This design was run with a modified .lib file in place of the original IHP SG13G2 PDK's. Gate delays, capacitances and power were changed (see the excerpt below), so these are not the results of the original IHP SG13G2. The PDK's .lef, .gds and wire RC files are unchanged.

--- config.mk ---
export PLATFORM = ihp-sg13g2
export DESIGN_NAME = hbridge_multi_ctrl
export DESIGN_NICKNAME = d
export VERILOG_FILES = /design/src/rtl/hbridge_multi_ctrl.sv
export SDC_FILE = /design/constraint.sdc
export NUM_CORES = 1
export LEC_CHECK = 0
export BUFFER_PORTS_ARGS = -buffer_cell sg13g2_buf_4
export CAP_MARGIN = 20
export CORE_ASPECT_RATIO = 0.75
export CORE_MARGIN = 20
export CORE_UTILIZATION = 41
export DETAILED_ROUTE_END_ITERATION = 16
export LIB_FILES = /design/modified/sg13g2_stdcell_typ_1p20V_25C.lib
export PLACE_DENSITY = 0.58
export SLEW_MARGIN = 5
export SYNTH_ARGS = -nofsm -noshare
export SYNTH_HDL_FRONTEND = slang
export SYNTH_SLANG_ARGS = --single-unit
--- constraint.sdc ---
create_clock -name clk -period 2.17 [get_ports clk]
set_clock_uncertainty 0.05 [all_clocks]
set_input_delay 0.3255 -clock clk [delete_from_list [all_inputs] [get_ports clk]]
set_output_delay 0.3255 -clock clk [all_outputs]
set_load 0.01 [all_outputs]
--- src/rtl/hbridge_multi_ctrl.sv ---
// Multi-channel H-bridge controller: request synchronisation, dead time,
// coil-energy tracking, flyback discharge and max on-time protection.
module hbridge_multi_ctrl #(
  parameter int unsigned NCH         = 4,
  parameter int unsigned CNT_W       = 16,
  parameter int unsigned DEAD_CYC    = 2,
  parameter int unsigned MAX_ON      = 50000,
  parameter int unsigned SYNC_STAGES = 2,
  localparam int unsigned SEL_W      = (NCH > 1) ? $clog2(NCH) : 1
) (
  input  logic             clk,
  input  logic             rst_n,
  input  logic             en,
  input  logic [NCH-1:0]   req_f,
  input  logic [NCH-1:0]   req_r,
  output logic [NCH-1:0]   q1,
  output logic [NCH-1:0]   q2,
  output logic [NCH-1:0]   q3,
  output logic [NCH-1:0]   q4,
  output logic [NCH-1:0]   busy,
  output logic [NCH-1:0]   blocked,
  output logic [NCH-1:0]   ovr,
  output logic [NCH-1:0]   illegal,
  input  logic [SEL_W-1:0] esel,
  output logic [CNT_W-1:0] energy
);

  localparam int unsigned      DW    = (DEAD_CYC > 1) ? $clog2(DEAD_CYC + 1) : 1;
  localparam logic [CNT_W-1:0] MAXV  = CNT_W'(MAX_ON);
  localparam logic [DW-1:0]    DEADV = DW'(DEAD_CYC);

  typedef enum logic [2:0] {
    S_IDLE, S_PRE_F, S_PRE_R, S_DRV_F, S_DRV_R, S_FLY
  } state_t;

  logic [NCH-1:0][CNT_W-1:0] ecnt;

  for (genvar g = 0; g < NCH; g++) begin : g_ch
    logic [SYNC_STAGES-1:0] sf, sr;
    logic rf, rr, f_eff, r_eff, want_same, want_opp;
    state_t st, nxt;
    logic dir_q, dir_d, ovr_q, ovr_d;
    logic [DW-1:0] dcnt_q, dcnt_d;
    logic [CNT_W-1:0] e_q, e_d, e_inc;
    logic q1_q, q2_q, q3_q, q4_q, busy_q, blk_q;

    always_ff @(posedge clk or negedge rst_n) begin
      if (!rst_n) begin
        sf <= '0;
        sr <= '0;
      end else begin
        sf <= {sf[SYNC_STAGES-2:0], req_f[g]};
        sr <= {sr[SYNC_STAGES-2:0], req_r[g]};
      end
    end

    assign rf        = sf[SYNC_STAGES-1];
    assign rr        = sr[SYNC_STAGES-1];
    assign f_eff     = rf & ~rr & en;
    assign r_eff     = rr & ~rf & en;
    assign want_same = dir_q ? r_eff : f_eff;
    assign want_opp  = dir_q ? f_eff : r_eff;
    assign e_inc     = (e_q >= MAXV) ? MAXV : e_q + CNT_W'(1);

    // Energy counts every cycle whose next state is DRV, so the exit edge
    // needs no extra increment and FLY lasts exactly the stored count.
    always_comb begin
      nxt    = st;
      dir_d  = dir_q;
      dcnt_d = dcnt_q;
      e_d    = e_q;
      ovr_d  = ovr_q & (rf | rr);
      unique case (st)
        S_IDLE: begin
          e_d = '0;
          if (!ovr_q && (f_eff || r_eff)) begin
            dir_d = r_eff;
            if (DEAD_CYC == 0) begin
              nxt = r_eff ? S_DRV_R : S_DRV_F;
              e_d = CNT_W'(1);
            end else begin
              nxt    = r_eff ? S_PRE_R : S_PRE_F;
              dcnt_d = DEADV;
            end
          end
        end
        S_PRE_F, S_PRE_R: begin
          if (!want_same) begin
            nxt = (e_q == '0) ? S_IDLE : S_FLY;
          end else if (dcnt_q <= DW'(1)) begin
            nxt = dir_q ? S_DRV_R : S_DRV_F;
            e_d = e_inc;
          end else begin
            dcnt_d = dcnt_q - DW'(1);
          end
        end
        S_DRV_F, S_DRV_R: begin
          if (e_q >= MAXV) begin
            nxt   = S_FLY;
            ovr_d = 1'b1;
          end else if (!want_same) begin
            nxt = S_FLY;
          end else begin
            e_d = e_inc;
          end
        end
        S_FLY: begin
          if (want_same && !ovr_q) begin
            if (DEAD_CYC == 0) begin
              nxt = dir_q ? S_DRV_R : S_DRV_F;
              e_d = e_inc;
            end else begin
              nxt    = dir_q ? S_PRE_R : S_PRE_F;
              dcnt_d = DEADV;
            end
          end else if (e_q <= CNT_W'(1)) begin
            nxt = S_IDLE;
            e_d = '0;
          end else begin
            e_d = e_q - CNT_W'(1);
          end
        end
        default: nxt = S_IDLE;
      endcase
    end

    always_ff @(posedge clk or negedge rst_n) begin
      if (!rst_n) begin
        st     <= S_IDLE;
        dir_q  <= 1'b0;
        ovr_q  <= 1'b0;
        dcnt_q <= '0;
        e_q    <= '0;
        q1_q   <= 1'b1;
        q2_q   <= 1'b0;
        q3_q   <= 1'b1;
        q4_q   <= 1'b0;
        busy_q <= 1'b0;
        blk_q  <= 1'b0;
      end else begin
        st     <= nxt;
        dir_q  <= dir_d;
        ovr_q  <= ovr_d;
        dcnt_q <= dcnt_d;
        e_q    <= e_d;
        q1_q   <= nxt inside {S_IDLE, S_PRE_F, S_DRV_F, S_FLY};
        q3_q   <= nxt inside {S_IDLE, S_PRE_R, S_DRV_R, S_FLY};
        q2_q   <= (nxt == S_DRV_R);
        q4_q   <= (nxt == S_DRV_F);
        busy_q <= (nxt != S_IDLE);
        blk_q  <= (nxt == S_FLY) && want_opp;
      end
    end

    assign q1[g]      = q1_q;
    assign q2[g]      = q2_q;
    assign q3[g]      = q3_q;
    assign q4[g]      = q4_q;
    assign busy[g]    = busy_q;
    assign blocked[g] = blk_q;
    assign ovr[g]     = ovr_q;
    assign illegal[g] = rf & rr;
    assign ecnt[g]    = e_q;
  end

  always_ff @(posedge clk or negedge rst_n) begin
    if (!rst_n) energy <= '0;
    else        energy <= (int'(esel) < int'(NCH)) ? ecnt[esel] : '0;
  end

endmodule

--- ihp-sg13g2_excerpts/config.mk ---
# Some lines of ihp-sg13g2/config.mk
# The design's config.mk overrides what is set with ?=.
export DONT_USE_CELLS += \
sg13g2_lgcp_1 \
sg13g2_sighold \
sg13g2_slgcp_1 \
sg13g2_dfrbp_2
export MIN_ROUTING_LAYER    ?= Metal2
export MAX_ROUTING_LAYER    ?= Metal5
--- ihp-sg13g2_excerpts/tech.lef ---
# Some lines of ihp-sg13g2/lef/sg13g2_tech.lef
LAYER Metal2
  TYPE ROUTING ;
  DIRECTION VERTICAL ;
  PITCH 0.48 ;
  WIDTH 0.20 ;
END Metal2
LAYER Metal3
  TYPE ROUTING ;
  DIRECTION HORIZONTAL ;
  PITCH 0.42 ;
  WIDTH 0.20 ;
END Metal3
LAYER Metal4
  TYPE ROUTING ;
  DIRECTION VERTICAL ;
  PITCH 0.48 ;
  WIDTH 0.20 ;
END Metal4
LAYER Metal5
  TYPE ROUTING ;
  DIRECTION HORIZONTAL ;
  PITCH 0.42 ;
  WIDTH 0.20 ;
END Metal5
# Some lines of ihp-sg13g2/lef/sg13g2_stdcell.lef
SITE CoreSite
  CLASS CORE ;
  SIZE 0.48 BY 3.78 ;
END CoreSite
--- ihp-sg13g2_excerpts/setRC.tcl ---
# Some lines of ihp-sg13g2/setRC.tcl
# kohm/um and pF/um, for estimates until the routed wires are extracted.
set_layer_rc -layer Metal2 -resistance 2.53519E-03 -capacitance 1.69121E-04
set_layer_rc -layer Metal3 -resistance 1.54329E-03 -capacitance 1.82832E-04
set_layer_rc -layer Metal4 -resistance 6.31424E-04 -capacitance 1.66454E-04
set_layer_rc -layer Metal5 -resistance 6.84051E-04 -capacitance 8.57431E-05
set_wire_rc -signal -resistance 2.07259E-03 -capacitance 1.73072E-04
set_wire_rc -clock -resistance 2.48603E-03 -capacitance 1.44812E-04
--- ihp-sg13g2_excerpts/modified/cells.lib ---
/* modified .lib (not the original values) */
/* Excerpt of the modified library that the flow read. It holds, for a selection of cell families,
   the type with the most total area after synthesis of run 1. It also covers part of the worst
   setup path after layout of run 1. Delay tables are given for some arcs of that path, cut to the
   rows and columns near its slews and loads. Of an arc's conditions, only those that set its delay
   on the path are kept. The other tables are samples, cut to their first index points. Other cells,
   attributes and tables are omitted. */
/* /design/modified/sg13g2_stdcell_typ_1p20V_25C.lib (modified) */
library (sg13g2_stdcell_typ_1p20V_25C) {
  delay_model : table_lookup;
  capacitive_load_unit (1,pf);
  leakage_power_unit : "1pW";
  time_unit : "1ns";
  voltage_unit : "1V";
  nom_voltage : 1.2;
  power_lut_template (POWER_7x7ds1) {
    variable_1 : input_transition_time;
    variable_2 : total_output_net_capacitance;
  }
  lu_table_template (TIMING_DELAY_7x7ds1) {
    variable_1 : input_net_transition;
    variable_2 : total_output_net_capacitance;
  }
  power_lut_template (passive_POWER_7x1ds1) {
    variable_1 : input_transition_time;
  }
  cell (sg13g2_a21oi_1) {
    area : 9.072;
    cell_leakage_power : 56.0937;
    pin (Y) {
      direction : "output";
      function : "!((A1*A2)+B1)";
    }
    pin (A1) {
      direction : "input";
      capacitance : 0.00289336;
    }
    pin (A2) {
      direction : "input";
      capacitance : 0.00292751;
    }
    pin (B1) {
      direction : "input";
      capacitance : 0.00276316;
    }
  }
  cell (sg13g2_a221oi_1) {
    area : 14.5152;
    pin (Y) {
      direction : "output";
      function : "!((A1*A2)+(B1*B2)+C1)";
      timing () {
        related_pin : "C1";
        timing_sense : negative_unate;
        timing_type : combinational;
        when : "(!A1 * !A2 * B1 * !B2)";
        cell_rise (TIMING_DELAY_7x7ds1) {
          index_1 ("0.0966, 0.174");
          index_2 ("0.001, 0.0234");
          values ( \
            "0.101726, 0.296605", \
            "0.124593, 0.333162" \
          );
        }
      }
    }
    pin (A1) {
      direction : "input";
      capacitance : 0.00284789;
    }
    pin (A2) {
      direction : "input";
      capacitance : 0.00288237;
    }
    pin (B1) {
      direction : "input";
      capacitance : 0.00280755;
    }
    pin (B2) {
      direction : "input";
      capacitance : 0.00289977;
    }
    pin (C1) {
      direction : "input";
      capacitance : 0.00274166;
    }
  }
  cell (sg13g2_and2_1) {
    area : 9.072;
    cell_leakage_power : 119.721;
    pin (X) {
      direction : "output";
      function : "(A*B)";
      timing () {
        related_pin : "A";
        timing_sense : positive_unate;
        timing_type : combinational;
        cell_rise (TIMING_DELAY_7x7ds1) {
          index_1 ("0.0186, 0.0966, 0.174");
          index_2 ("0.001, 0.0234, 0.039");
          values ( \
            "0.0596677, 0.121574, 0.160907", \
            "0.0886385, 0.151421, 0.190685", \
            "0.10765, 0.171176, 0.210643" \
          );
        }
      }
    }
    pin (A) {
      direction : "input";
      capacitance : 0.00249171;
    }
    pin (B) {
      direction : "input";
      capacitance : 0.0024854;
    }
  }
  cell (sg13g2_buf_1) {
    area : 7.2576;
    cell_leakage_power : 72.8092;
    pin (X) {
      direction : "output";
      function : "A";
      timing () {
        related_pin : "A";
        timing_sense : positive_unate;
        timing_type : combinational;
        cell_fall (TIMING_DELAY_7x7ds1) {
          index_1 ("0.174, 0.3294");
          index_2 ("0.001, 0.0234, 0.039, 0.0648");
          values ( \
            "0.101204, 0.156925, 0.190581, 0.24587", \
            "0.127416, 0.186805, 0.22037, 0.275721" \
          );
        }
      }
      internal_power () {
        related_pin : "A";
        rise_power (POWER_7x7ds1) {
          index_1 ("0.0186, 0.0966, 0.174");
          index_2 ("0.001, 0.0234");
          values ( \
            "0.00314293, 0.00336843", \
            "0.00299368, 0.00317851", \
            "0.00301457, 0.00315016" \
          );
        }
      }
    }
    pin (A) {
      direction : "input";
      capacitance : 0.00178808;
    }
  }
  cell (sg13g2_dfrbpq_1) {
    area : 48.9888;
    cell_leakage_power : 260.363;
    pin (Q) {
      direction : "output";
      function : "IQ";
      timing () {
        related_pin : "CLK";
        timing_sense : non_unate;
        timing_type : rising_edge;
        cell_fall (TIMING_DELAY_7x7ds1) {
          index_1 ("0.0186, 0.0966, 0.174");
          index_2 ("0.0234, 0.039");
          values ( \
            "0.207027, 0.241294", \
            "0.244384, 0.278787", \
            "0.269386, 0.303751" \
          );
        }
      }
    }
    pin (CLK) {
      direction : "input";
      capacitance : 0.00246502;
      internal_power () {
        rise_power (passive_POWER_7x1ds1) {
          index_1 ("0.0186, 0.0966");
          values ( \
            "0.00596527, 0.00575667" \
          );
        }
      }
    }
    pin (D) {
      direction : "input";
      capacitance : 0.00126346;
    }
    pin (RESET_B) {
      direction : "input";
      capacitance : 0.00452713;
    }
    ff (IQ,IQN) {
      clear : "RESET_B'";
      clocked_on : "CLK";
      next_state : "D";
    }
  }
  cell (sg13g2_inv_1) {
    area : 5.4432;
    cell_leakage_power : 56.0728;
    pin (Y) {
      direction : "output";
      function : "!(A)";
      timing () {
        related_pin : "A";
        timing_sense : negative_unate;
        timing_type : combinational;
        cell_rise (TIMING_DELAY_7x7ds1) {
          index_1 ("0.0186, 0.0966");
          index_2 ("0.001, 0.0234");
          values ( \
            "0.013984, 0.0577299", \
            "0.0270867, 0.0866177" \
          );
        }
      }
    }
    pin (A) {
      direction : "input";
      capacitance : 0.00229396;
    }
  }
  cell (sg13g2_mux4_1) {
    area : 38.1024;
    cell_leakage_power : 334.782;
    pin (X) {
      direction : "output";
      function : "(A0*(!S0*!S1))+(A1*(S0*!S1))+(A2*(!S0*S1))+(A3*(S0*S1))";
      timing () {
        related_pin : "A0";
        timing_sense : positive_unate;
        timing_type : combinational;
        cell_rise (TIMING_DELAY_7x7ds1) {
          index_1 ("0.0186, 0.0966, 0.174");
          index_2 ("0.001, 0.0234, 0.039");
          values ( \
            "0.10587, 0.167225, 0.201849", \
            "0.131243, 0.192703, 0.22734", \
            "0.152462, 0.214651, 0.249305" \
          );
        }
      }
    }
    pin (A0) {
      direction : "input";
      capacitance : 0.00228157;
    }
    pin (A1) {
      direction : "input";
      capacitance : 0.00226299;
    }
    pin (A2) {
      direction : "input";
      capacitance : 0.00228046;
    }
    pin (A3) {
      direction : "input";
      capacitance : 0.0023311;
    }
    pin (S0) {
      direction : "input";
      capacitance : 0.006764;
    }
    pin (S1) {
      direction : "input";
      capacitance : 0.0041148;
    }
  }
  cell (sg13g2_nand2_1) {
    area : 7.2576;
    cell_leakage_power : 62.5591;
    pin (Y) {
      direction : "output";
      function : "!(A*B)";
      timing () {
        related_pin : "B";
        timing_sense : negative_unate;
        timing_type : combinational;
        cell_rise (TIMING_DELAY_7x7ds1) {
          index_1 ("0.174, 0.3294, 0.6408");
          index_2 ("0.001, 0.0234");
          values ( \
            "0.0672567, 0.171462", \
            "0.0857329, 0.226798", \
            "0.108381, 0.307473" \
          );
        }
      }
    }
    pin (A) {
      direction : "input";
      capacitance : 0.00268391;
    }
    pin (B) {
      direction : "input";
      capacitance : 0.00276965;
    }
  }
  cell (sg13g2_nor2_1) {
    area : 7.2576;
    cell_leakage_power : 59.7049;
    pin (Y) {
      direction : "output";
      function : "!(A+B)";
      timing () {
        related_pin : "A";
        timing_sense : negative_unate;
        timing_type : combinational;
        cell_rise (TIMING_DELAY_7x7ds1) {
          index_1 ("0.0186, 0.0966, 0.174");
          index_2 ("0.001, 0.0234, 0.039");
          values ( \
            "0.0322999, 0.133146, 0.202276", \
            "0.0505202, 0.157111, 0.226473", \
            "0.0604204, 0.178021, 0.248268" \
          );
        }
      }
    }
    pin (A) {
      direction : "input";
      capacitance : 0.00282783;
    }
    pin (B) {
      direction : "input";
      capacitance : 0.00271473;
    }
  }
  cell (sg13g2_o21ai_1) {
    area : 9.072;
    cell_leakage_power : 106.378;
    pin (Y) {
      direction : "output";
      function : "!((A1+A2)*B1)";
      timing () {
        related_pin : "A2";
        timing_sense : negative_unate;
        timing_type : combinational;
        cell_rise (TIMING_DELAY_7x7ds1) {
          index_1 ("0.0966, 0.174");
          index_2 ("0.001, 0.0234");
          values ( \
            "0.06856, 0.196554", \
            "0.0846628, 0.2237" \
          );
        }
      }
      internal_power () {
        related_pin : "B1";
        rise_power (POWER_7x7ds1) {
          index_1 ("0.0186, 0.0966, 0.174");
          index_2 ("0.001, 0.0234");
          values ( \
            "0.00132913, 0.00173218", \
            "0.00120876, 0.00154695", \
            "0.00132513, 0.00143342" \
          );
        }
      }
    }
    pin (A1) {
      direction : "input";
      capacitance : 0.00262981;
    }
    pin (A2) {
      direction : "input";
      capacitance : 0.00260567;
    }
    pin (B1) {
      direction : "input";
      capacitance : 0.00250351;
    }
  }
  cell (sg13g2_or2_1) {
    area : 9.072;
    cell_leakage_power : 56.2985;
    pin (X) {
      direction : "output";
      function : "(A+B)";
      timing () {
        related_pin : "A";
        timing_sense : positive_unate;
        timing_type : combinational;
        cell_rise (TIMING_DELAY_7x7ds1) {
          index_1 ("0.0186, 0.0966");
          index_2 ("0.001, 0.0234");
          values ( \
            "0.0450934, 0.0978728", \
            "0.0748243, 0.128022" \
          );
        }
      }
    }
    pin (A) {
      direction : "input";
      capacitance : 0.00190094;
    }
    pin (B) {
      direction : "input";
      capacitance : 0.00176878;
    }
  }
  cell (sg13g2_xnor2_1) {
    area : 14.5152;
    cell_leakage_power : 107.122;
    pin (Y) {
      direction : "output";
      function : "!(A^B)";
      timing () {
        related_pin : "A";
        timing_sense : non_unate;
        timing_type : combinational;
        cell_rise (TIMING_DELAY_7x7ds1) {
          index_1 ("0.0186, 0.0966, 0.174");
          index_2 ("0.001, 0.0234, 0.039");
          values ( \
            "0.0641874, 0.21997, 0.326089", \
            "0.0966866, 0.257928, 0.364477", \
            "0.116876, 0.290713, 0.398183" \
          );
        }
      }
    }
    pin (A) {
      direction : "input";
      capacitance : 0.0047223;
    }
    pin (B) {
      direction : "input";
      capacitance : 0.00427418;
    }
  }
}
Results with the modified .lib:
# [Use of the excerpt's cells after synthesis of run 1]
[synth_cell_usage] cell="dfrbpq_1" n=148 total_area_um2=7250.3
[synth_cell_usage] cell="o21ai_1" n=174 total_area_um2=1578.5
[synth_cell_usage] cell="buf_1" n=145 total_area_um2=1052.4
[synth_cell_usage] cell="a21oi_1" n=106 total_area_um2=961.6
[synth_cell_usage] cell="nand2_1" n=103 total_area_um2=747.5
[synth_cell_usage] cell="nor2_1" n=93 total_area_um2=675.0
[synth_cell_usage] cell="mux4_1" n=17 total_area_um2=647.7
[synth_cell_usage] cell="and2_1" n=41 total_area_um2=372.0
[synth_cell_usage] cell="inv_1" n=59 total_area_um2=321.1
[synth_cell_usage] cell="or2_1" n=25 total_area_um2=226.8
[synth_cell_usage] cell="a221oi_1" n=15 total_area_um2=217.7
[synth_cell_usage] cell="xnor2_1" n=10 total_area_um2=145.2
[synth_cell_usage] cell="types not in the excerpt (26)" n=415 total_area_um2=4527.2
[synth_cell_usage] cell="all cells" n=1351 total_area_um2=18723.0

# [Worst setup path after layout of run 1, arc by arc]
# With extracted wires. A load is pins plus wire; the timer also models wire resistance, so a delay can differ from the table's value at that load.
[layout_path_start] path_type="register -> register" launch_clk_at_ns=0.3193
[layout_arcs] cell="dfrbpq_1" pins="CLK -> Q" edge_in_out="rise -> fall" wire_delay_in_ns=0.0000 input_transition_ns=0.0244 fanout=8 output_load_pF=0.0355 arc_delay_ns=0.2362 out_arrival_ns=0.5555
[layout_arcs] cell="o21ai_1" pins="A2 -> Y" edge_in_out="fall -> rise" wire_delay_in_ns=0.0003 input_transition_ns=0.1130 fanout=2 output_load_pF=0.0169 arc_delay_ns=0.1642 out_arrival_ns=0.7199
[layout_arcs] cell="a21o_1" pins="A2 -> X" edge_in_out="rise -> rise" wire_delay_in_ns=0.0004 input_transition_ns=0.1562 fanout=2 output_load_pF=0.0076 arc_delay_ns=0.1798 out_arrival_ns=0.9001
[layout_arcs] cell="a21oi_1" pins="A2 -> Y" edge_in_out="rise -> fall" wire_delay_in_ns=0.0001 input_transition_ns=0.0527 fanout=4 output_load_pF=0.0304 arc_delay_ns=0.2087 out_arrival_ns=1.1088
[layout_arcs] cell="nand2_1" pins="B -> Y" edge_in_out="fall -> rise" wire_delay_in_ns=0.0006 input_transition_ns=0.2465 fanout=3 output_load_pF=0.0165 arc_delay_ns=0.1598 out_arrival_ns=1.2692
[layout_arcs] cell="nand2_1" pins="A -> Y" edge_in_out="rise -> fall" wire_delay_in_ns=0.0002 input_transition_ns=0.1250 fanout=8 output_load_pF=0.0350 arc_delay_ns=0.2316 out_arrival_ns=1.5011
[layout_arcs] cell="buf_1" pins="A -> X" edge_in_out="fall -> fall" wire_delay_in_ns=0.0004 input_transition_ns=0.2153 fanout=7 output_load_pF=0.0320 arc_delay_ns=0.1831 out_arrival_ns=1.6845
[layout_arcs] cell="a221oi_1" pins="C1 -> Y" edge_in_out="fall -> rise" wire_delay_in_ns=0.0001 input_transition_ns=0.1021 fanout=1 output_load_pF=0.0047 arc_delay_ns=0.1360 out_arrival_ns=1.8206
[layout_arcs] cell="a21oi_1" pins="A2 -> Y" edge_in_out="rise -> fall" wire_delay_in_ns=0.0000 input_transition_ns=0.1498 fanout=1 output_load_pF=0.0018 arc_delay_ns=0.1018 out_arrival_ns=1.9224
[layout_path_end] t_arrival_ns=1.9224 required_ns=2.3117 setup_slack_ns=0.3893

Results with the modified .lib:
==> run_results.csv, run 1 <==
group,metric,value,unit
run,maxCapViolCount,0,
power,p_sw,0.00460,W
drt,vias,9540,
critical_path,cp.arrival,1920,ps
placement,post-dp-hpwl,30100,µm
cts,cts_num_sinks,148,
timing,fin_ws,389,ps
timing,fanout_violations,1,
timing,period_share,82.1,%
synthesis,synthCells,1351,
critical_path,endpoint,"g_ch[0].e_q[10]",
drt,postRouteAntennaNets,0,
grt,grt_pass1_vias,9590,
cts,cts_buffers,49,
grt,antenna_found_initial,0,
cts,hold_buffers,0,
power,peakVddDrop,6110,µV
critical_path,worstSetupPathType,"flop to flop",
drt,via_per_inst,6.78,
critical_path,crit_path_end_kind,"flop",
critical_path,cp.required,2310,ps
synthesis,seq_area_frac_synth,38.7,%
critical_path,critical_path_cell_count,8,
grt,overflow,0,
critical_path,max_stage_delay,240,ps
critical_path,path_cells,"o21ai_1 > a21o_1 > a21oi_1 > nand2_1 > nand2_1 > buf_1 > a221oi_1 > a21oi_1",
final_layout,design_area,20600,µm²
placement,place_congestion,0.470,
run_status,status,"finished, violations left",
power,pwr-share-clk,20.9,%
cts,cts_resized,0,
power,pwr-share-comb,46.4,%
cts,clock_latency,320,ps
power,intPower,0.00538,W
timing,rsz0062_at_grt,"false",
die,fp-row-count,48,
synthesis,synthesis.area,18700,µm²
synthesis,ys_ff_latch,148,
timing,finalSetupViolations,0,
grt,grt_usage,8.08,%
timing,slew_headroom,79.7,%
synthesis,ys_warn_count,1,
timing,worstMarginPinSlew,510,ps
final_layout,fillers,2693,
die,start_util,41.9,%
final_layout,multi_input_area,9570,µm²
cts,clk_pin_slew,20,ps
critical_path,r2r-start,"g_ch[0].e_q[5]",
placement,place_area,18900,µm²
run_status,failed_checks,"max-fanout violations",
timing,setup_tns,0,ps
final_layout,final_nets,1410,
die,core-area,44700,µm²
cts,ctsLongestPathBuffers,3,
die,dieArea,64500,µm²
cts,postCtsSetupBuffers,0,
critical_path,worst_r2r_endpoint,"g_ch[0].e_q[10]",
die,die-height,225,µm
critical_path,reg2reg_slack,390,ps
cts,cts_tree,"done",
cts,clockRootBuffer,"buf_8",
final_layout,layout.area.seq,7250,µm²
drt,first_pass_iters,5,
power,leakage,823,nW
placement,dp_slack,259,ps
critical_path,cp-start-kind,"flop",
final_layout,n_antenna_cell,0,
timing,fin_crit,1780,ps
placement,portBuffers,60,
power,sw_frac_of_total,46.1,%
grt,grt_pass1_wl,62600,µm
grt,grt_max_degree,17,
drt,avgRoutedWirePerCell,27.9,µm
synthesis,yosysUniqueCellTypes,38,
final_layout,layout-drive-gt1-share,8.81,%
drt,drc_errors,0,
timing,slew_violations,0,
critical_path,cpMaxStageDelayCell,"dfrbpq_1",
synthesis,syn_nets,1364,
synthesis,synth_area_per_cell,13.9,µm²
power,seqPwrFrac,32.6,%
drt,wirelength,39300,µm
critical_path,path_max_fanout,8,
power,powerDensity,486,nW/µm²
critical_path,r2r_cells,8,
timing,hold_viol,0,
critical_path,startpoint,"g_ch[0].e_q[5]",
critical_path,cp_num_buf_inv,1,
drt,drtIter0Drc,444,
critical_path,cp_top_family,"compound AO/OA/AOI/OAI gates",
timing,fmax,562,MHz
cts,cts-htree-levels,5,
die,tap_cells,0,
final_layout,syn2layout_area_growth,9.84,%
hold_path,hold_path_class,"input port to flop",
die,die_w,287,µm
die,io_pins,61,
==> logic make-up after synthesis <==
logic type      synth area share (%)
xor+xnor                        1.16
buf+inv                         10.2
mux                             4.62
simple gates                    25.7
compound gates                  19.6
flops                           38.7
==> metrics by stage <==
step / total power [W] / hold slack [ps] / instances / util (%)
3_5_place_dp: 0.00784 / 132 / 1340 / 42.3
2_1_floorplan: 0.00644 / 131 / 1351 / -
4_1_cts: 0.00999 / 4.44 / 1401 / 45.8
3_3_place_gp: 0.00781 / 132 / 1340 / 42.3
5_1_grt: 0.0109 / 0.00594 / 1407 / 46.0
6_report: 0.00999 / 40.6 / 1407 / 46.0
==> Yosys cell counts, drive strengths merged <==
library cell    n  area [µm²]
and3           22         279
nand3b          7        88.9
nor3           43         397
a21o           32         406
and2           41         372
o21ai         174        1580
xor2            5        72.6
nor2b          41         379
nand2         105         769
dfrbpq        148        7250
nor2           93         675
or4            10         145
a21oi         109        1010
inv            60         328
a221oi         15         218
and4            3        43.5
a22oi          42         456
or3             9         114
mux4           17         648
nand2b         47         432
nand3          51         463
buf           192        1580
mux2           12         218
nand4          26         283
xnor2          10         145
or2            25         227
nor4           12         152
==> worst min path at each step <==
| stage | start | end | slack [ps] | cells past startpoint |
|---|---|---|---|---|
| floorplan | g_ch[0].sf[0] | g_ch[0].sf[1] | 130 | 0 |
| global placement | g_ch[0].sf[0] | g_ch[0].sf[1] | 130 | 0 |
| detailed placement | g_ch[1].sf[0] | g_ch[1].sf[1] | 130 | 0 |
| CTS | req_r[2] | g_ch[2].sr[0] | 4 | 1 |
| global route | req_f[3] | g_ch[3].sf[0] | 0.006 | 1 |
| finish | req_f[3] | g_ch[3].sf[0] | 40 | 1 |
==> cell usage in the layout, fill, tap and decap left out, types with 5 or more instances in the layout <==
master | synthesis | final
nand4_1 | 26 | 26
nand2b_1 | 46 | 46
a21oi_1 | 106 | 106
and2_1 | 41 | 41
or3_1 | 9 | 9
or2_1 | 25 | 25
xnor2_1 | 10 | 10
nand3_1 | 51 | 51
mux2_1 | 12 | 12
and3_1 | 21 | 21
xor2_1 | 5 | 5
nor2b_1 | 39 | 39
nor3_1 | 42 | 42
buf_4 | 10 | 60
buf_16 | 0 | 16
or4_1 | 10 | 10
nand3b_1 | 7 | 7
nor4_1 | 10 | 10
a221oi_1 | 15 | 15
mux4_1 | 17 | 17
dfrbpq_1 | 148 | 148
nand2_1 | 103 | 103
buf_8 | 3 | 33
o21ai_1 | 174 | 174
inv_1 | 59 | 71
nor2_1 | 93 | 93
buf_1 | 145 | 119
a22oi_1 | 42 | 42
dlygate4sd3_1 | 0 | 6
a21o_1 | 32 | 32
==> layout make-up <==
cell class                      count  share of cell area [%]
Clock buffer                       49                    7.31
Clock inverter                     12                   0.318
Inverter                           60                    1.60
Multi-Input combinational cell    951                    46.5
Sequential cell                   148                    35.3
Timing Repair Buffer              187                    9.00
==> per-layer routing <==
metal / up-vias / GRT usage [%] / wire length (µm)
Metal1: 4859 / - / -
Metal2: 4453 / 17.8 / 18700
Metal3: 219 / 14.7 / 19400
Metal4: 9 / 0.00663 / 1080
Metal5: - / 0 / 46
==> worst register-to-register path, stage by stage, from the launching register on <==
cell,delay (ps)
dfrbpq_1,240
o21ai_1,160
a21o_1,180
a21oi_1,210
nand2_1,160
nand2_1,230
buf_1,180
a221oi_1,140
a21oi_1,100
==> power groups by stage <==
stage	Sequential, W	Combinational (W)	Clock [W]
2_1_floorplan	0.00278	0.00367	0
3_3_place_gp	0.00327	0.00454	0
3_5_place_dp	0.00326	0.00458	0
4_1_cts	0.00325	0.00459	0.00214
5_1_grt	0.00336	0.00524	0.00227
6_report	0.00326	0.00464	0.00209
==> sequential cells by signal, indices dropped and copies added (netlist names) <==
register	flops
g_ch.q3_q	4
g_ch.sr	8
g_ch.st	12
g_ch.q1_q	4
g_ch.q2_q	4
g_ch.dcnt_q	8
energy	16
g_ch.blk_q	4
g_ch.sf	8
g_ch.q4_q	4
g_ch.ovr_q	4
g_ch.dir_q	4
g_ch.busy_q	4
g_ch.e_q	64
No activity file was read; power rests on OpenSTA's default activity.
==> inputs of run 2 (changes only) <==
--- a/config.mk
+++ b/config.mk
@@ -5,6 +5,7 @@
 export SDC_FILE = /design/constraint.sdc
 export NUM_CORES = 1
 export LEC_CHECK = 0
+export ABC_AREA = 1
 export BUFFER_PORTS_ARGS = -buffer_cell sg13g2_buf_4
 export CAP_MARGIN = 20
 export CORE_ASPECT_RATIO = 0.75
==> constraint.sdc (replaced) <==
create_clock -name clk -period 1.8 [get_ports clk]
set_clock_uncertainty 0.05 [all_clocks]
set_input_delay 0.27 -clock clk [delete_from_list [all_inputs] [get_ports clk]]
set_output_delay 0.27 -clock clk [all_outputs]
set_load 0.01 [all_outputs]
Results with the modified .lib:
==> run 2 against run 1 <==
  * The run still ends with max-fanout violations unresolved
  * Sequential power is 25% higher
  * Utilization is 0.61 points higher
  * Area after synthesis is 3.5% lower
  * Cell count is 8.2% higher
  * Global-route usage is 0.35 points lower
  * Register-to-register slack worse by 140 ps
  * Combinational power is 17% higher
  * Critical path depth is 6 higher
  * Flip-flop and latch count stayed put
==> run_results.csv, run 2 <==
group,metric,value,unit
synthesis,ys.flop_type,"dfrbpq_1",
synthesis,yosysUniqueCellTypes,34,
final_layout,layoutNonFillerInstCount,1522,
placement,dpl.cell_count,1453,
cts,cts_tree,"done",
final_layout,fillers,2629,
timing,worstMarginPinSlew,243,ps
run_status,failed_checks,"max-fanout violations",
die,die_w,282,µm
final_layout,final_nets,1525,
synthesis,seq_area_frac_synth,40.1,%
final_layout,largest_reg_flops,64,
grt,globalRoute.busiestLayer,"Metal2",
hold_path,hold_path_class,"input port to flop",
synthesis,ys_ff_latch,148,
grt,overflow,0,
power,seqPwrFrac,33.8,%
timing,fanout_violations,1,
drt,vias,9231,
grt,metal3_usage,13.8,%
drt,via_per_inst,6.07,
critical_path,cp.required,1950,ps
die,io_pins,61,
grt,antenna_found_initial,0,
drt,wirelength,36400,µm
drt,drc_errors,0,
grt,grt_usage,7.73,%
die,start_util,42.1,%
cts,cts_num_sinks,148,
power,peakVddDrop,9570,µV
cts,ctsLongestPathBuffers,3,
grt,gr-usage-metal4,0,%
drt,drtIter0Drc,473,
critical_path,crit_path_end_kind,"flop",
die,fp-row-count,47,
timing,slew_violations,0,
critical_path,cp-start-kind,"flop",
final_layout,top_regs,"g_ch.e_q x64, energy x16, g_ch.st x12",
grt,grt_pass1_vias,9366,
die,core-area,43000,µm²
power,sw_frac_of_total,47.2,%
placement,post-dp-hpwl,28300,µm
synthesis,synthesis.area,18100,µm²
die,tap_cells,0,
timing,fin_crit,1550,ps
grt,grt_max_degree,17,
timing,hold_viol,0,
run_status,status,"finished, violations left",
synthesis,synth_area_leaders,"dfrbpq_1 40%, nor2_1 13%, o21ai_1 7.7%",
timing,slew_headroom,90.3,%
hold_path,hold_path_depth,3,
synthesis,ys_warn_count,1,
final_layout,final_cell_mix,"333 x nor2_1, 228 x inv_1, 154 x o21ai_1",
placement,place_congestion,0.489,
synthesis,synthCells,1443,
synthesis,netlist_top_cells_count,"333 x nor2_1, 216 x inv_1, 154 x o21ai_1",
cts,clockRootBuffer,"buf_8",
synthesis,synth.most_common_cell,"nor2_1",
timing,finalSetupViolations,0,
critical_path,cp.arrival,1690,ps
final_layout,n_antenna_cell,0,
cts,cts_buffers,49,
cts,cts_resized,0,
timing,fmax,647,MHz
critical_path,worstSetupPathType,"flop to flop",
cts,cts-htree-levels,5,
grt,grt_pass1_wl,58400,µm
grt,grt.metal2_usage,17.5,%
drt,first_pass_iters,4,
synthesis,synth_top_area_share,40.1,%
critical_path,path_max_fanout,8,
power,pwr-share-clk,21.3,%
final_layout,syn2layout_area_growth,10.9,%
timing,whs,123,ps
timing,period_share,85.9,%
synthesis,synth_area_per_cell,12.5,µm²
final_layout,final_common_cell,"nor2_1",
timing,fin_ws,253,ps
final_layout,largest_register,"g_ch.e_q",
die,die-height,222,µm
cts,clock_latency,320,ps
final_layout,layout-drive-gt1-share,12.8,%
power,intPower,0.00636,W
run,maxCapViolCount,0,
cts,postCtsSetupBuffers,0,
power,leakage,782,nW
drt,postRouteAntennaNets,0,
critical_path,r2r_cells,14,
synthesis,synth_area_leader_cell,"dfrbpq_1",
cts,clk_pin_slew,20,ps
placement,dp_slack,215,ps
timing,setup_tns,0,ps
power,pwr-share-comb,44.9,%
timing,rsz0062_at_grt,"false",
synthesis,syn_nets,1456,
power,p_sw,0.00568,W
die,dieArea,62700,µm²
power,powerDensity,600,nW/µm²
drt,avgRoutedWirePerCell,23.9,µm
placement,portBuffers,60,
run 2: layout make-up:
type	instances	area (µm²)	share of cell area, %
clock inverters	12	65.3	0.326
flip-flops and latches	148	7250	36.2
multi-input cells	950	8450	42.2
inverters	227	1280	6.37
clock buffers	49	1500	7.50
repair buffers	136	1500	7.48
run 2: logic make-up (layout without fill, tap and decap cells):
logic type             Yosys count  in the layout  synth area share [%]
AO/OA/AOI/OAI                  288            288                  14.8
XOR/XNOR                        29             29                  2.33
flip-flops                     148            148                  40.1
buffers and inverters          345            424                  13.1
AND/OR/NAND/NOR                633            633                  29.6
run 2: final timing paths:
path / startpoint / end / slack (ps)
max in group asynchronous: rst_n / g_ch[2].sr[0] / 1010
hold reg to reg: g_ch[3].sf[0] / g_ch[3].sf[1] / 140
hold / removal: esel[1] / energy[14] / 120
setup / recovery: g_ch[1].e_q[1] / g_ch[1].e_q[11] / 250
setup reg to reg: g_ch[1].e_q[1] / g_ch[1].e_q[11] / 250
min in group asynchronous: rst_n / g_ch[3].dcnt_q[0] / 140
run 2: through the flow:
stage | utilization, % | total power, W | area (µm²)
2_1_floorplan | - | 0.00788 | 18100
3_3_place_gp | 42.7 | 0.00943 | 18300
3_5_place_dp | 42.7 | 0.00943 | 18300
4_1_cts | 46.6 | 0.0121 | 20000
5_1_grt | 46.6 | 0.0132 | 20000
6_report | 46.6 | 0.0120 | 20000
run 2: power groups by stage:
stage	Sequential, W	Clock (W)	Combinational, W
4_1_cts	0.00406	0.00260	0.00540
3_3_place_gp	0.00408	0	0.00536
2_1_floorplan	0.00355	0	0.00433
5_1_grt	0.00419	0.00276	0.00623
3_5_place_dp	0.00407	0	0.00536
6_report	0.00407	0.00256	0.00541
run 2: critical path, cell delays in order, from the launching register on:
cell	delay, ps
dfrbpq_1	220
nor2_2	80
nand2_2	70
nor2_2	60
nand2_2	70
nor2_2	60
nand2_2	60
nor2_2	60
nand2_2	110
nor4_2	120
or2_1	160
buf_1	140
nor2_1	40
o21ai_1	70
o21ai_1	40
run 2: repair_timing:
item	4_1_cts	5_1_grt
hold buffers	8	0
endpoints found under the hold margin	8	0
endpoints found under the setup margin	0	0
run 2: layer usage:
layer	share of wire (%)	routed length, µm
Metal5	0	0
Metal3	49	17800
Metal2	49	17700
Metal4	2.3	851
==> inputs of run 3 (changes only) <==
--- a/config.mk
+++ b/config.mk
@@ -5,15 +5,15 @@
 export SDC_FILE = /design/constraint.sdc
 export NUM_CORES = 1
 export LEC_CHECK = 0
-export ABC_AREA = 1
 export BUFFER_PORTS_ARGS = -buffer_cell sg13g2_buf_4
 export CAP_MARGIN = 20
 export CORE_ASPECT_RATIO = 0.75
 export CORE_MARGIN = 20
 export CORE_UTILIZATION = 41
 export DETAILED_ROUTE_END_ITERATION = 16
+export HOLD_SLACK_MARGIN = 0.15
 export LIB_FILES = /design/modified/sg13g2_stdcell_typ_1p20V_25C.lib
-export PLACE_DENSITY = 0.58
+export PLACE_DENSITY_LB_ADDON = 0.12
 export SLEW_MARGIN = 5
 export SYNTH_ARGS = -nofsm -noshare
 export SYNTH_HDL_FRONTEND = slang
Results with the modified .lib:
==> run 3 against run 2 <==
  * Utilization is 0.63 points higher
  * Total power is 1.5% higher
  * Critical path depth is 2 lower
  * Maximum frequency is 7.6% lower
  * Register-to-register slack worse by 40 ps
  * Cell count is 3.9% lower
  * Combinational power is 7.6% higher
  * Critical path type is now input port to flop
  * Flip-flop and latch count stayed put
  * Largest cell class unchanged
  * The flow still finishes with violations (max-fanout violations)
  * Largest power group unchanged
  * Die area is 3.0% higher
  * Clock-buffer cell count stayed put
==> run_results.csv, run 3 (same netlist as run 1, synthesis figures left out) <==
group,metric,value,unit
drt,first_pass_iters,4,
critical_path,crit_path_end_kind,"flop",
drt,wirelength,40300,µm
timing,fmax,598,MHz
final_layout,layout-drive-gt1-share,9.23,%
grt,overflow,0,
placement,post-dp-hpwl,31000,µm
critical_path,reg2reg_slack,210,ps
timing,rsz0062_at_grt,"false",
power,pwr-share-comb,47.6,%
cts,cts_tree,"done",
power,leakage,807,nW
final_layout,final_cell_mix,"174 x o21ai_1, 150 x buf_1, 148 x dfrbpq_1",
final_layout,top_regs,"g_ch.e_q x64, energy x16, g_ch.st x12",
power,pwr-share-clk,20.7,%
timing,setup_tns,0,ps
critical_path,cp-start-kind,"input port",
placement,place_area,19200,µm²
run,maxCapViolCount,0,
timing,worstMarginPinSlew,432,ps
timing,finalSetupViolations,0,
cts,cts_buffers,49,
cts,clockRootBuffer,"buf_8",
die,die-height,225,µm
final_layout,n_antenna_cell,0,
cts,clock_latency,320,ps
cts,clk_pin_slew,30,ps
run_status,failed_checks,"max-fanout violations",
critical_path,r2r_cells,9,
grt,grt_pass1_vias,9780,
grt,globalRoute.busiestLayer,"Metal2",
die,io_pins,61,
final_layout,fin_util,47.3,%
die,die_w,287,µm
power,intPower,0.00659,W
critical_path,cp.required,1950,ps
power,sw_frac_of_total,46.1,%
timing,period_share,93.0,%
timing,fanout_violations,1,
power,peakVddDrop,8770,µV
drt,drtIter0Drc,327,
timing,slew_headroom,82.8,%
power,p_sw,0.00564,W
run_status,status,"finished, violations left",
cts,cts_num_sinks,148,
critical_path,path_max_fanout,8,
grt,grt_max_degree,17,
critical_path,cp.arrival,1820,ps
cts,ctsLongestPathBuffers,3,
final_layout,fillers,2707,
timing,hold_viol,0,
final_layout,design_area,21100,µm²
final_layout,largest_reg_flops,64,
placement,dpl.cell_count,1377,
power,powerDensity,579,nW/µm²
timing,slew_violations,0,
final_layout,syn2layout_area_growth,12.8,%
drt,postRouteAntennaNets,0,
grt,metal3_usage,15.3,%
final_layout,largest_register,"g_ch.e_q",
timing,fin_crit,1670,ps
die,core-area,44700,µm²
drt,vias,9654,
critical_path,startpoint,"en",
hold_path,hold_path_class,"input port to asynchronous set/reset pin",
final_layout,final_common_cell,"o21ai_1",
final_layout,final_nets,1466,
grt,antenna_found_initial,0,
power,seqPwrFrac,31.7,%
drt,avgRoutedWirePerCell,27.5,µm
critical_path,r2r-start,"g_ch[3].sr[1]",
critical_path,worstSetupPathType,"input port to flop",
placement,portBuffers,60,
drt,via_per_inst,6.60,
drt,drc_errors,0,
die,start_util,41.9,%
final_layout,layoutNonFillerInstCount,1463,
die,dieArea,64500,µm²
die,tap_cells,0,
cts,cts-htree-levels,5,
critical_path,worst_r2r_endpoint,"g_ch[3].e_q[12]",
grt,gr-usage-metal4,0,%
grt,grt_usage,8.21,%
die,fp-row-count,48,
placement,place_congestion,0.468,
grt,grt.metal2_usage,17.7,%
grt,grt_pass1_wl,63600,µm
[run 3: changes by cell type in the layout (fill, tap and decap cells not counted), sizes merged, moves of 28 or more]
cell	before	now
nand2b	4	47
nand3	23	51
buf	177	272
nor3	102	43
a21o	3	32
nor2	364	93
and2	2	41
nand2	73	105
inv	239	72
[run 3: routing by layer]
layer	vias to the layer above	routed length, µm
Metal1	4958	-
Metal2	4521	19400
Metal3	173	20300
Metal4	2	613
Metal5	-	22
[run 3: cell type report]
type	instances	area [µm²]	share of cell area, %
Inverter	60	328	1.55
Sequential cell	148	7250	34.3
Timing Repair Buffer	243	2400	11.4
Clock inverter	12	65.3	0.309
Multi-Input combinational cell	951	9570	45.3
Clock buffer	49	1500	7.12
[run 3: critical path, cell delays in order]
cell and delay (ps):
dlygate4sd3_1 340, buf_4 110, buf_2 120, nor2b_1 110
a22oi_1 130, a21oi_1 110, or4_1 90, buf_1 90
nand2_2 130, buf_1 130, nor3_1 100, a22oi_1 80
[run 3: power groups by stage]
| stage | Sequential (W) | Combinational (W) | Clock [W] |
|---|---|---|---|
| after global routing | 0.00397 | 0.00657 | 0.00273 |
| after floorplan | 0.00335 | 0.00442 | 0 |
| final | 0.00387 | 0.00582 | 0.00253 |
| after detailed placement | 0.00387 | 0.00570 | 0 |
| after global placement | 0.00389 | 0.00571 | 0 |
| after CTS | 0.00387 | 0.00574 | 0.00258 |
[run 3: worst max-delay path by stage]
stage | endpoint | slack (ps)
2_1_floorplan | g_ch[3].e_q[13] | 330
6_report | g_ch[2].e_q[3] | 130
4_1_cts | g_ch[0].e_q[5] | 110
3_3_place_gp | g_ch[0].e_q[11] | 170
3_5_place_dp | g_ch[2].busy_q | 120
5_1_grt | g_ch[3].e_q[4] | 20
[run 3: stage by stage]
step	setup WS [ps]	power (W)	hold WS, ps
finish	127	0.0122	222
floorplan	326	0.00777	131
CTS	109	0.0122	216
global placement	173	0.00959	132
global route	18.1	0.0133	218
detailed placement	115	0.00957	132
[run 3: what timing repair did]
item,CTS,global route
hold buffers,20,0
endpoints found under the setup margin,0,9
endpoints found under the hold margin,23,0
gates resized for setup,0,3
setup buffers,0,5
